File: src/rtl/if_id_skid.sv
// Fetch-to-decode pipeline register built as a 2-entry skid buffer with
// valid/ready handshakes on both sides, synchronous flush and a NOP when empty.
module if_id_skid #(
  parameter int unsigned          INS_W    = 32,
  parameter int unsigned          ADDR_W   = 32,
  parameter logic [INS_W-1:0]     NOP_INS  = INS_W'(32'h0000_0013),
  parameter logic [ADDR_W-1:0]    ADDR_RST = '0
) (
  input  logic              clk,
  input  logic              rst,
  input  logic [INS_W-1:0]  ins_i,
  input  logic [ADDR_W-1:0] ins_addr_i,
  input  logic              in_valid,
  output logic              in_ready,
  input  logic              flush,
  output logic [INS_W-1:0]  ins_o,
  output logic [ADDR_W-1:0] ins_addr_o,
  output logic              out_valid,
  input  logic              out_ready,
  output logic [1:0]        count_o
);

  logic [INS_W-1:0]  h_ins_q, h_ins_d, s_ins_q, s_ins_d;
  logic [ADDR_W-1:0] h_addr_q, h_addr_d, s_addr_q, s_addr_d;
  logic [1:0]        count_q, count_d;
  logic              push, pop;

  // Handshake outputs depend on registered count only.
  always_comb begin
    in_ready   = (count_q != 2'd2);
    out_valid  = (count_q != 2'd0);
    ins_o      = out_valid ? h_ins_q  : NOP_INS;
    ins_addr_o = out_valid ? h_addr_q : ADDR_RST;
    count_o    = count_q;
    push       = in_valid & in_ready;
    pop        = out_valid & out_ready;
  end

  always_comb begin
    h_ins_d  = h_ins_q;
    h_addr_d = h_addr_q;
    s_ins_d  = s_ins_q;
    s_addr_d = s_addr_q;
    count_d  = count_q;
    if (flush) begin
      // Held and incoming entries are dropped; a same-cycle pop is simply consumed.
      count_d = 2'd0;
    end else begin
      case (count_q)
        2'd0: begin
          if (push) begin
            h_ins_d  = ins_i;
            h_addr_d = ins_addr_i;
            count_d  = 2'd1;
          end
        end
        2'd1: begin
          if (push && pop) begin
            h_ins_d  = ins_i;
            h_addr_d = ins_addr_i;
          end else if (push) begin
            s_ins_d  = ins_i;
            s_addr_d = ins_addr_i;
            count_d  = 2'd2;
          end else if (pop) begin
            count_d = 2'd0;
          end
        end
        2'd2: begin
          if (pop) begin
            h_ins_d  = s_ins_q;
            h_addr_d = s_addr_q;
            count_d  = 2'd1;
          end
        end
        default: count_d = 2'd0;
      endcase
    end
  end

  always_ff @(posedge clk) begin
    if (!rst) begin
      h_ins_q  <= NOP_INS;
      h_addr_q <= ADDR_RST;
      s_ins_q  <= NOP_INS;
      s_addr_q <= ADDR_RST;
      count_q  <= 2'd0;
    end else begin
      h_ins_q  <= h_ins_d;
      h_addr_q <= h_addr_d;
      s_ins_q  <= s_ins_d;
      s_addr_q <= s_addr_d;
      count_q  <= count_d;
    end
  end

endmodule

File: config.mk
export PLATFORM = ihp-sg13g2
export DESIGN_NAME = if_id_skid
export DESIGN_NICKNAME = d
export VERILOG_FILES = /design/src/rtl/if_id_skid.sv
export SDC_FILE = /design/constraint.sdc
export NUM_CORES = 1
export LEC_CHECK = 0
export BUFFER_PORTS_ARGS = -buffer_cell sg13g2_buf_2
export CORE_MARGIN = 20
export CORE_UTILIZATION = 30
export DETAILED_ROUTE_END_ITERATION = 16
export MAX_ROUTING_LAYER = Metal4
export PLACE_DENSITY_LB_ADDON = 0.3
export SYNTH_ARGS = -nofsm -noshare
export SYNTH_HDL_FRONTEND = slang
export SYNTH_SLANG_ARGS = --single-unit
export TNS_END_PERCENT = 50
File: constraint.sdc
create_clock -name clk -period 1.3 [get_ports clk]
set_input_delay 0 -clock clk [delete_from_list [all_inputs] [get_ports clk]]
set_output_delay 0 -clock clk [all_outputs]
set_load 0.05 [all_outputs]
==> results.ini, run 1 <==
[outcome]
status = complete, but fails checks
violations = fanout limit

[global_route]
track_usage = 0.0833
antenna_found_initial = 0
grt_pass1_vias = 6275
grt_overflow = 0
grt_max_degree = 17
grt_pass1_wl_um = 42300

[floorplan]
core_mm2 = 0.0422
tap_cells = 0
die-height_um = 247
die_w_um = 247
die_area_mm2 = 0.0612
num_rows = 54
pin_count = 137
start_util = 0.306

[sta]
relSlewSlack = 0.912
finalCritPeriodShare = 0.927
finalHoldViolCount = 0
rsz0062_at_grt = true
max_freq_mhz = 830
setup_viol = 0
fin_skew_ns = 0.0140
min_period_ns = 1.21
drv_slew = 0
hold_ws_ns = 0.102
drv_fanout = 1
max_slew.worst_pin.slew_ns = 0.221

[critical_path]
worst-path-max-fanout = 8
worst_setup_path_end_kind = flop
cp_cell_sequence = nand2b_1 > nor3_2 > buf_8 > buf_2 > buf_1 > nand2b_1 > nand3_1
crit_family = simple AND/OR/NAND/NOR gates
worstPathRequired_ns = 1.54
path_common_cell = nand2b_1
setup.worst_path.class = flop to flop
crit_arrival_ns = 1.44
crit_buf_inv = 3
critPathLaunchType = flop
slowest_delay_ns = 0.22
cp_slowest_cell = dfrbpq_2

[place]
placed_cells = 984
placed_cell_area_mm2 = 0.0150
port_buffers = 136
gp_congestion = 0.608
dp_hpwl_um = 21300

[drt]
wl_metal2_um = 15200
wl_metal4_um = 221
dr_wl_metal3_um = 12200
vias = 5765
final_antenna_net_count = 0
drc = 0
routed_wl_um = 27600
routed.top_layer = Metal4
wl_per_cell_um = 25.1
viasPerCell = 5.23
firstDrtPassIters = 4
drtIter0Drc = 222

[synthesis]
ys_ff_latch = 130
synth_warnings = 1
synth_top_area_share = 0.494
yosysUniqueCellTypes = 25
avgSynthCellArea_um2 = 19.2
yosysTopAreaCell = dfrbpq_1
synthCells = 673
synth.area.top_cells = dfrbpq_1 49%, mux2_1 18%, and2_1 8.6%
yosysSeqAreaShare = 0.494
syn_area_mm2 = 0.0129

[clock_tree]
clock_latency_ns = 0.37
clkTransAtPathRegs_ns = 0.02
cts_tree = done
numCtsBuffers = 49
clock_sinks = 130
cts_buffer_depth = 3
htreeDepth = 5
cts-root-buf = buf_8

[flow_run]
max_cap_viol_count = 0

[power_and_ir_drop]
p_int_uw = 9570
switching_share = 0.168
power_density_mw_per_mm2 = 641
cellLeakagePower_uw = 1.65
peakVddDrop_uv = 9430
p_switching_uw = 1930
sequentialPowerShare = 0.485
pwr-share-clk = 0.449
report.power.total_uw = 11500
p_comb_frac = 0.066

[final_layout]
nets = 1172
antenna_cells = 0
finalInstanceArea_mm2 = 0.0179
drive_gt1_frac = 0.216
num-fill-cells = 2570
final_common_cell = tiehi
fin_cells = 1103
utilization = 0.425
most-common-layout-cells = 130 x tiehi, 128 x dfrbpq_1, 125 x mux2_1, 122 x and2_1, 122 x buf_2
area_growth_pct = 39.0

[worst_hold_path]
min_path_type = input pin to flop

-- worst register-to-register path: cells and delay by family (launching register included) --
kind                   cells  stage delay, ns
buffers and inverters      3            0.40
flip-flops                 1            0.22
AND/OR/NAND/NOR            4            0.46
-- routing by layer --
| layer | up-vias | GRT usage |
|---|---|---|
| Metal1 | 3171 | - |
| Metal2 | 2553 | 0.148 |
| Metal3 | 41 | 0.0979 |
| Metal4 | 0 | 0 |
| Metal5 | - | - |
-- sequential cells by signal (all words and copies together) (netlist names) --
name and count:
count_o 2, h_addr_q 32, h_ins_q 32, s_addr_q 32
s_ins_q 32
-- power groups by stage --
stage	clock [uW]	combinational, uW	sequential, uW
floorplan	0	433	5610
global placement	0	620	5620
detailed placement	0	621	5620
CTS	5240	756	5580
global route	5450	842	5590
finish	5160	762	5580
-- path summary, 6_finish.rpt --
check / end / cells after the start / slack, ns / start
worst max-delay path: s_ins_q[1] / 7 / 0.09 / count_o[0]
worst min-delay path: s_addr_q[22] / 5 / 0.10 / flush
worst max register to register: s_ins_q[1] / 7 / 0.09 / count_o[0]
worst min register to register: h_addr_q[14] / 2 / 0.29 / h_addr_q[14]
-- logic make-up after synthesis --
logic type / Yosys count / synth area share
compound gates: 66 / 0.0464
mux: 125 / 0.176
other cells: 1 / 0.000563
buf+inv: 69 / 0.0852
simple gates: 282 / 0.198
flops: 130 / 0.494
-- synthesized netlist by cell type (all sizes together) --
cell and instances:
nand3 6, nand4 61, o21ai 63, nor2b 3, buf 67, dfrbpq 130, mux2 125, nor3 2
nand2b 12, nand2 72, nand3b 1, tiehi 1, a21oi 3, or2 2, inv 2, and2 123
-- per-stage QoR --
step / setup slack [ns] / setup TNS, ns
finish: 0.0950 / 0
global route: -0.0164 / -0.192
CTS: 0.0115 / 0
detailed placement: 0.0749 / 0
global placement: 0.0970 / 0
floorplan: 0.0407 / 0
-- area by class of cell --
type | instances | area (um2) | area share
Timing Repair Buffer | 317 | 3670 | 0.204
Multi-Input combinational cell | 473 | 5430 | 0.303
Inverter | 2 | 12.7 | 0.000708
Tie cell | 130 | 943 | 0.0526
Sequential cell | 130 | 6370 | 0.355
Clock inverter | 2 | 10.9 | 0.000607
Clock buffer | 49 | 1500 | 0.0838
-- repair_timing --
item,4_1_cts,5_1_grt
hold endpoints to repair,130,0
setup buffers,2,0
endpoints found under the setup margin,63,111
gates resized for setup,23,39
pin swaps,1,1
hold buffers,68,0
Power figures use the tool's default switching activity.
==> run 2, diff against run 1 <==
--- a/config.mk
+++ b/config.mk
@@ -5,6 +5,7 @@
 export SDC_FILE = /design/constraint.sdc
 export NUM_CORES = 1
 export LEC_CHECK = 0
+export ABC_AREA = 1
 export BUFFER_PORTS_ARGS = -buffer_cell sg13g2_buf_2
 export CORE_MARGIN = 20
 export CORE_UTILIZATION = 30
==> run 2 against run 1 <==
Against the previous run: first-iteration DRC count down 8.1%; die area down 0.52%; sequential cell count unchanged; sequential power up 1%; utilization up 1.1 points; global-route usage up 0.42 points; wire length up 3.6%; register-to-register slack about the same; the flow still finishes with violations (fanout limit); synthesized cell count up 38%.
==> results.ini, run 2 <==
[synthesis]
yosysTopAreaCell = dfrbpq_1
synth.most_common_cell = nand2_1
synthTopCellsByCount = 136 x nand2_1, 130 x dfrbpq_1, 130 x inv_1, 124 x a21oi_1, 124 x nor2_1
avgSynthCellArea_um2 = 13.8  ; -28%
syn_area_mm2 = 0.0128  ; -0.62%
yosysUniqueCellTypes = 19  ; -24%
synth_top_area_share = 0.497  ; +0.00307
ys.flop_type = dfrbpq_1
synth.area.top_cells = dfrbpq_1 50%, a21oi_1 8.8%, nand2_1 7.7%
synthCells = 926  ; +38%
yosysSeqAreaShare = 0.497  ; +0.00307
synth_warnings = 1  ; unchanged
ys_ff_latch = 130  ; unchanged

[worst_hold_path]
min_path_type = input pin to flop

[place]
pre_cts_ws_ns = 0.0544  ; -0.0205 ns
placed_cell_area_mm2 = 0.0152  ; +1.1%
gp_congestion = 0.651  ; +7.1%
port_buffers = 136  ; unchanged
dp_hpwl_um = 22200  ; +4.2%

[flow_run]
max_cap_viol_count = 0  ; unchanged

[clock_tree]
clkTransAtPathRegs_ns = 0.02  ; about the same
cts-root-buf = buf_8
cts_tree = done
htreeDepth = 5  ; unchanged
numCtsBuffers = 49  ; unchanged
clock_sinks = 130  ; unchanged
clock_latency_ns = 0.37  ; about the same
cts_buffer_depth = 3  ; unchanged

[drt]
vias = 6499  ; +13%
viasPerCell = 4.80  ; -8.2%
drtIter0Drc = 204  ; -8.1%
final_antenna_net_count = 0  ; unchanged
routed_wl_um = 28600  ; +3.6%
drc = 0  ; unchanged
firstDrtPassIters = 4  ; unchanged
wl_per_cell_um = 21.1  ; -16%

[final_layout]
drive_gt1_frac = 0.179  ; -0.0363
area_growth_pct = 40.4
final_common_cell = buf_2
num-fill-cells = 2642  ; +2.8%
antenna_cells = 0  ; unchanged
finalInstanceArea_mm2 = 0.0180  ; +0.36%
utilization = 0.435  ; +0.0106
most-common-layout-cells = 148 x buf_2, 136 x nand2_1, 132 x inv_1, 130 x tiehi, 128 x dfrbpq_1
nets = 1423  ; +21%
area.sequential_mm2 = 0.00637  ; unchanged
multi_input_area_mm2 = 0.00492  ; -9.3%

[sta]
drv_fanout = 1  ; unchanged
relSlewSlack = 0.925  ; +0.0136
tns_ns = 0  ; unchanged
drv_slew = 0  ; unchanged
max_freq_mhz = 826  ; -0.51%
setup_viol = 0  ; unchanged
max_slew.worst_pin.slew_ns = 0.187  ; -0.0342 ns
rsz0062_at_grt = true
finalCritPeriodShare = 0.932  ; +0.00476
setup_ws_ns = 0.0888  ; -0.00619 ns
finalHoldViolCount = 0  ; unchanged
min_period_ns = 1.21  ; +0.00619 ns
fin_skew_ns = 0.00500  ; -0.00903 ns
hold_ws_ns = 0.209  ; +0.108 ns

[global_route]
track_usage = 0.0875  ; +0.00417
grt_pass1_vias = 7073  ; +13%
grt_pass1_wl_um = 45100  ; +6.7%
grt_overflow = 0  ; unchanged
busiest_layer = Metal2
grt_max_degree = 17  ; unchanged
use_metal4 = 0  ; unchanged
metal3_usage = 0.103  ; +0.00466
antenna_found_initial = 0  ; unchanged
grt_util_metal2 = 0.156  ; +0.00770

[critical_path]
worst_setup_path_end_kind = primary output
crit_family = buffers and inverters
setup.worst_path.class = flop to primary output
cp_cell_sequence = nor2_2 > buf_8 > buf_4 > buf_4 > nor2_1 > buf_2
worstPathRequired_ns = 1.30  ; -0.24 ns
slowest_delay_ns = 0.20  ; -0.02 ns
path_common_cell = buf_4
crit_buf_inv = 4  ; +1
worst-path-max-fanout = 8  ; unchanged
cp_slowest_cell = dfrbpq_2
critPathLaunchType = flop
crit_arrival_ns = 1.21  ; -0.23 ns

[power_and_ir_drop]
peakVddDrop_uv = 11900  ; +27%
power_density_mw_per_mm2 = 656  ; +2.4%
cellLeakagePower_uw = 1.56  ; -5.7%

[floorplan]
pin_count = 137  ; unchanged
die_w_um = 247  ; -0.26%
die-height_um = 247  ; -0.26%
core_mm2 = 0.0414  ; -2.1%
tap_cells = 0  ; unchanged
num_rows = 53  ; -1.9%
start_util = 0.310  ; +0.00456
die_area_mm2 = 0.0609  ; -0.52%

[outcome]
status = complete, but fails checks
violations = fanout limit

==> run 2: cell count changes in the layout (fill, tap and decap cells not counted), moves of 4 or more <==
cell	before	now
mux2_1	125	0
nor2b_1	2	61
nand2_1	72	136
nand2b_1	11	3
nand3_1	6	73
nand2_2	0	4
inv_1	3	132
buf_4	48	29
nor2_1	0	123
a21oi_1	3	124
buf_8	44	40
nand4_1	61	1
and2_1	122	0
buf_2	122	148
==> run 2: where the power goes <==
group | internal, uW | switching (uW)
Sequential | 5620 | 27.7
Combinational | 468 | 523
Clock | 3650 | 1530
Total | 9740 | 2080
==> run 2: path summary, 6_finish.rpt <==
check	slack (ns)	startpoint	cells past startpoint	end
max	0.09	count_o[0]	6	ins_o[13]
min	0.21	ins_i[4]	4	s_ins_q[4]
max reg2reg	0.09	count_o[0]	9	h_ins_q[13]
min reg2reg	0.29	s_addr_q[17]	2	s_addr_q[17]
==> run 2: final cells by class <==
class                   instances  area share
clock buffers                  49      0.0835
clock inverters                 2    0.000605
inverters                     131      0.0397
multi-input cells             593       0.274
flip-flops and latches        130       0.354
tie cells                     130      0.0524
repair buffers                319       0.196
==> run 2: stage by stage <==
step | power (uW) | cells
finish | 11800 | 1354
global route | 12200 | 1354
global placement | 6520 | 1233
detailed placement | 6530 | 1233
CTS | 11900 | 1353
floorplan | 6280 | 1055
==> run 2: layer usage <==
layer | wire length (um) | part of all wire | up-vias
Metal1 | - | - | 3718
Metal2 | 16000 | 0.56 | 2756
Metal3 | 12500 | 0.44 | 25
Metal4 | 152 | 0.0053 | 0
Metal5 | 0 | 0 | -
==> run 2: repair_timing <==
action	in CTS	in global routing
endpoints found under the hold margin	129	0
hold buffers	69	0
setup endpoints to repair	52	91
pin swaps	0	3
gates resized for setup	25	25
setup buffers	0	1
==> run 2: tightest hold or removal path: stages <==
cell           delay (ns)
dlygate4sd3_1        0.35
buf_2                0.08
nand2_1              0.05
nand3_1              0.04
==> run 2: cells by family (layout without fill, tap and decap cells) <==
logic type / after synthesis / count (layout) / synth area share
flops: 130 / 130 / 0.497
buf+inv: 202 / 501 / 0.119
compound gates: 188 / 188 / 0.133
other cells: 1 / 130 / 0.000566
simple gates: 405 / 405 / 0.251
==> run 3, diff against run 2 <==
--- a/config.mk
+++ b/config.mk
@@ -5,13 +5,12 @@
 export SDC_FILE = /design/constraint.sdc
 export NUM_CORES = 1
 export LEC_CHECK = 0
-export ABC_AREA = 1
 export BUFFER_PORTS_ARGS = -buffer_cell sg13g2_buf_2
 export CORE_MARGIN = 20
 export CORE_UTILIZATION = 30
 export DETAILED_ROUTE_END_ITERATION = 16
 export MAX_ROUTING_LAYER = Metal4
-export PLACE_DENSITY_LB_ADDON = 0.3
+export PLACE_DENSITY = 0.58
 export SYNTH_ARGS = -nofsm -noshare
 export SYNTH_HDL_FRONTEND = slang
 export SYNTH_SLANG_ARGS = --single-unit
==> run 3 against run 2 <==
Against the previous run: the run still ends with fanout limit unresolved; clock power fell by 1%; worst setup slack got worse by 0.040 ns; register-to-register slack improved by 0.02 ns; non-clock buffer count decreased by 3; clock skew increased by 0.0076 ns; via count decreased by 12%; sequential cell count unchanged; critical path type unchanged.
==> results.ini, run 3 (synthesis gave the netlist of run 1 again) <==
[sta]
max_freq_mhz = 799  ; -3.2%
min_period_ns = 1.25  ; +0.0398 ns
relSlewSlack = 0.905  ; -0.0200
rsz0062_at_grt = true
setup_viol = 0  ; unchanged
finalHoldViolCount = 0  ; unchanged
finalCritPeriodShare = 0.962  ; +0.0306
setup_ws_ns = 0.0490  ; -0.0398 ns
drv_fanout = 1  ; unchanged
fin_skew_ns = 0.0126  ; +0.00755 ns
max_slew.worst_pin.slew_ns = 0.237  ; +0.0502 ns
drv_slew = 0  ; unchanged

[drt]
routed.top_layer = Metal4
wl_metal2_um = 14900  ; -6.8%
drc = 0  ; unchanged
viasPerCell = 5.18  ; +7.8%
firstDrtPassIters = 4  ; unchanged
routed_wl_um = 27400  ; -4.4%
wl_per_cell_um = 24.9  ; +18%
final_antenna_net_count = 0  ; unchanged
dr_wl_metal3_um = 12100  ; -3.1%
drtIter0Drc = 194  ; -4.9%
wl_metal4_um = 385  ; +150%
vias = 5703  ; -12%

[floorplan]
pin_count = 137  ; unchanged
start_util = 0.306  ; -0.00456
core_mm2 = 0.0422  ; +2.1%
die_area_mm2 = 0.0612  ; +0.52%
num_rows = 54  ; +1.9%
die_w_um = 247  ; +0.26%
die-height_um = 247  ; +0.26%
tap_cells = 0  ; unchanged

[place]
dp_hpwl_um = 21100  ; -4.9%
pre_cts_ws_ns = -0.0656  ; -0.120 ns
port_buffers = 136  ; unchanged
gp_congestion = 0.619  ; -5.0%

[worst_hold_path]
whs_path_depth = 4  ; unchanged
min_path_type = input pin to flop

[outcome]
status = complete, but fails checks
violations = fanout limit

[clock_tree]
numCtsBuffers = 49  ; unchanged
clock_sinks = 130  ; unchanged
cts-root-buf = buf_8
cts_buffer_depth = 3  ; unchanged
cts_tree = done
clkTransAtPathRegs_ns = 0.02  ; about the same
clock_latency_ns = 0.37  ; about the same
htreeDepth = 5  ; unchanged

[global_route]
track_usage = 0.0835  ; -0.00402
grt_max_degree = 17  ; unchanged
grt_pass1_wl_um = 42600  ; -5.6%
grt_pass1_vias = 6377  ; -9.8%
antenna_found_initial = 0  ; unchanged
grt_overflow = 0  ; unchanged

[final_layout]
num-fill-cells = 2524  ; -4.5%
nets = 1171  ; -18%
drive_gt1_frac = 0.229  ; +0.0492
antenna_cells = 0  ; unchanged
utilization = 0.434  ; -0.00106
most-common-layout-cells = 130 x tiehi, 128 x dfrbpq_1, 125 x mux2_1, 116 x buf_2, 115 x and2_1
area_growth_pct = 42.2
final_common_cell = tiehi

[critical_path]
setup.worst_path.class = flop to primary output
crit_arrival_ns = 1.25  ; +0.04 ns
worst_setup_path_end_kind = primary output
worstPathRequired_ns = 1.30  ; about the same
worst-path-max-fanout = 8  ; unchanged
slowest_delay_ns = 0.19  ; about the same
path_common_cell = buf_8
cp_cell_sequence = buf_2 > or2_2 > buf_8 > buf_16 > buf_8 > and2_1 > buf_4
cp_slowest_cell = dfrbpq_2
reg2reg_depth = 7  ; -2
critPathLaunchType = flop

[power_and_ir_drop]
peakVddDrop_uv = 10900  ; -8.4%
power_density_mw_per_mm2 = 627  ; -4.4%
cellLeakagePower_uw = 1.64  ; +5.6%
report.power.total_uw = 11500  ; -2.6%

[flow_run]
max_cap_viol_count = 0  ; unchanged

==> run 3: final timing paths <==
path,start,endpoint,slack [ns]
setup reg to reg,count_o[1],h_addr_q[7],0.11
hold reg to reg,h_addr_q[5],h_addr_q[5],0.29
setup / recovery,count_o[1],ins_addr_o[7],0.05
hold / removal,ins_i[0],s_ins_q[0],0.23
==> run 3: per-layer routing <==
metal	up-vias	GRT usage
Metal1	3158	-
Metal4	0	0
Metal3	55	0.0980
Metal5	-	-
Metal2	2490	0.148
==> run 3: critical path: cells and delay by family, from the launching register on <==
kind / cells / cell delay, ns
flops: 1 / 0.19
simple gates: 2 / 0.25
buf+inv: 5 / 0.44
==> run 3: layout make-up <==
type,count,area (um2),area share
Multi-Input combinational cell,473,5440,0.297
Clock buffer,49,1500,0.0820
Timing Repair Buffer,316,4060,0.221
Sequential cell,130,6370,0.347
Clock inverter,2,10.9,0.000594
Inverter,2,12.7,0.000692
Tie cell,130,943,0.0514
==> run 3: where the power goes <==
part | switching (uW) | total [uW] | internal, uW
combinational | 392 | 813 | 421
clock | 1470 | 5110 | 3650
sequential | 36.4 | 5580 | 5540
total | 1900 | 11500 | 9610
==> run 3: through the flow <==
stage	std cells	hold slack, ns	setup TNS [ns]	cell area (um2)
floorplan	802	0.0587	0	13800
global placement	974	0.175	-0.0137	15000
detailed placement	974	0.179	-0.992	15000
CTS	1100	0.223	-0.000703	18000
global route	1102	0.233	-0.464	18300
finish	1102	0.228	0	18300
==> run 3: repair_timing <==
action | in CTS | in global routing
setup buffers | 6 | 3
setup endpoints to repair | 122 | 91
resized for setup | 58 | 44
endpoints found under the hold margin | 130 | 0
hold buffers | 69 | 0
pin swaps | 2 | 3
gates cloned | 0 | 0
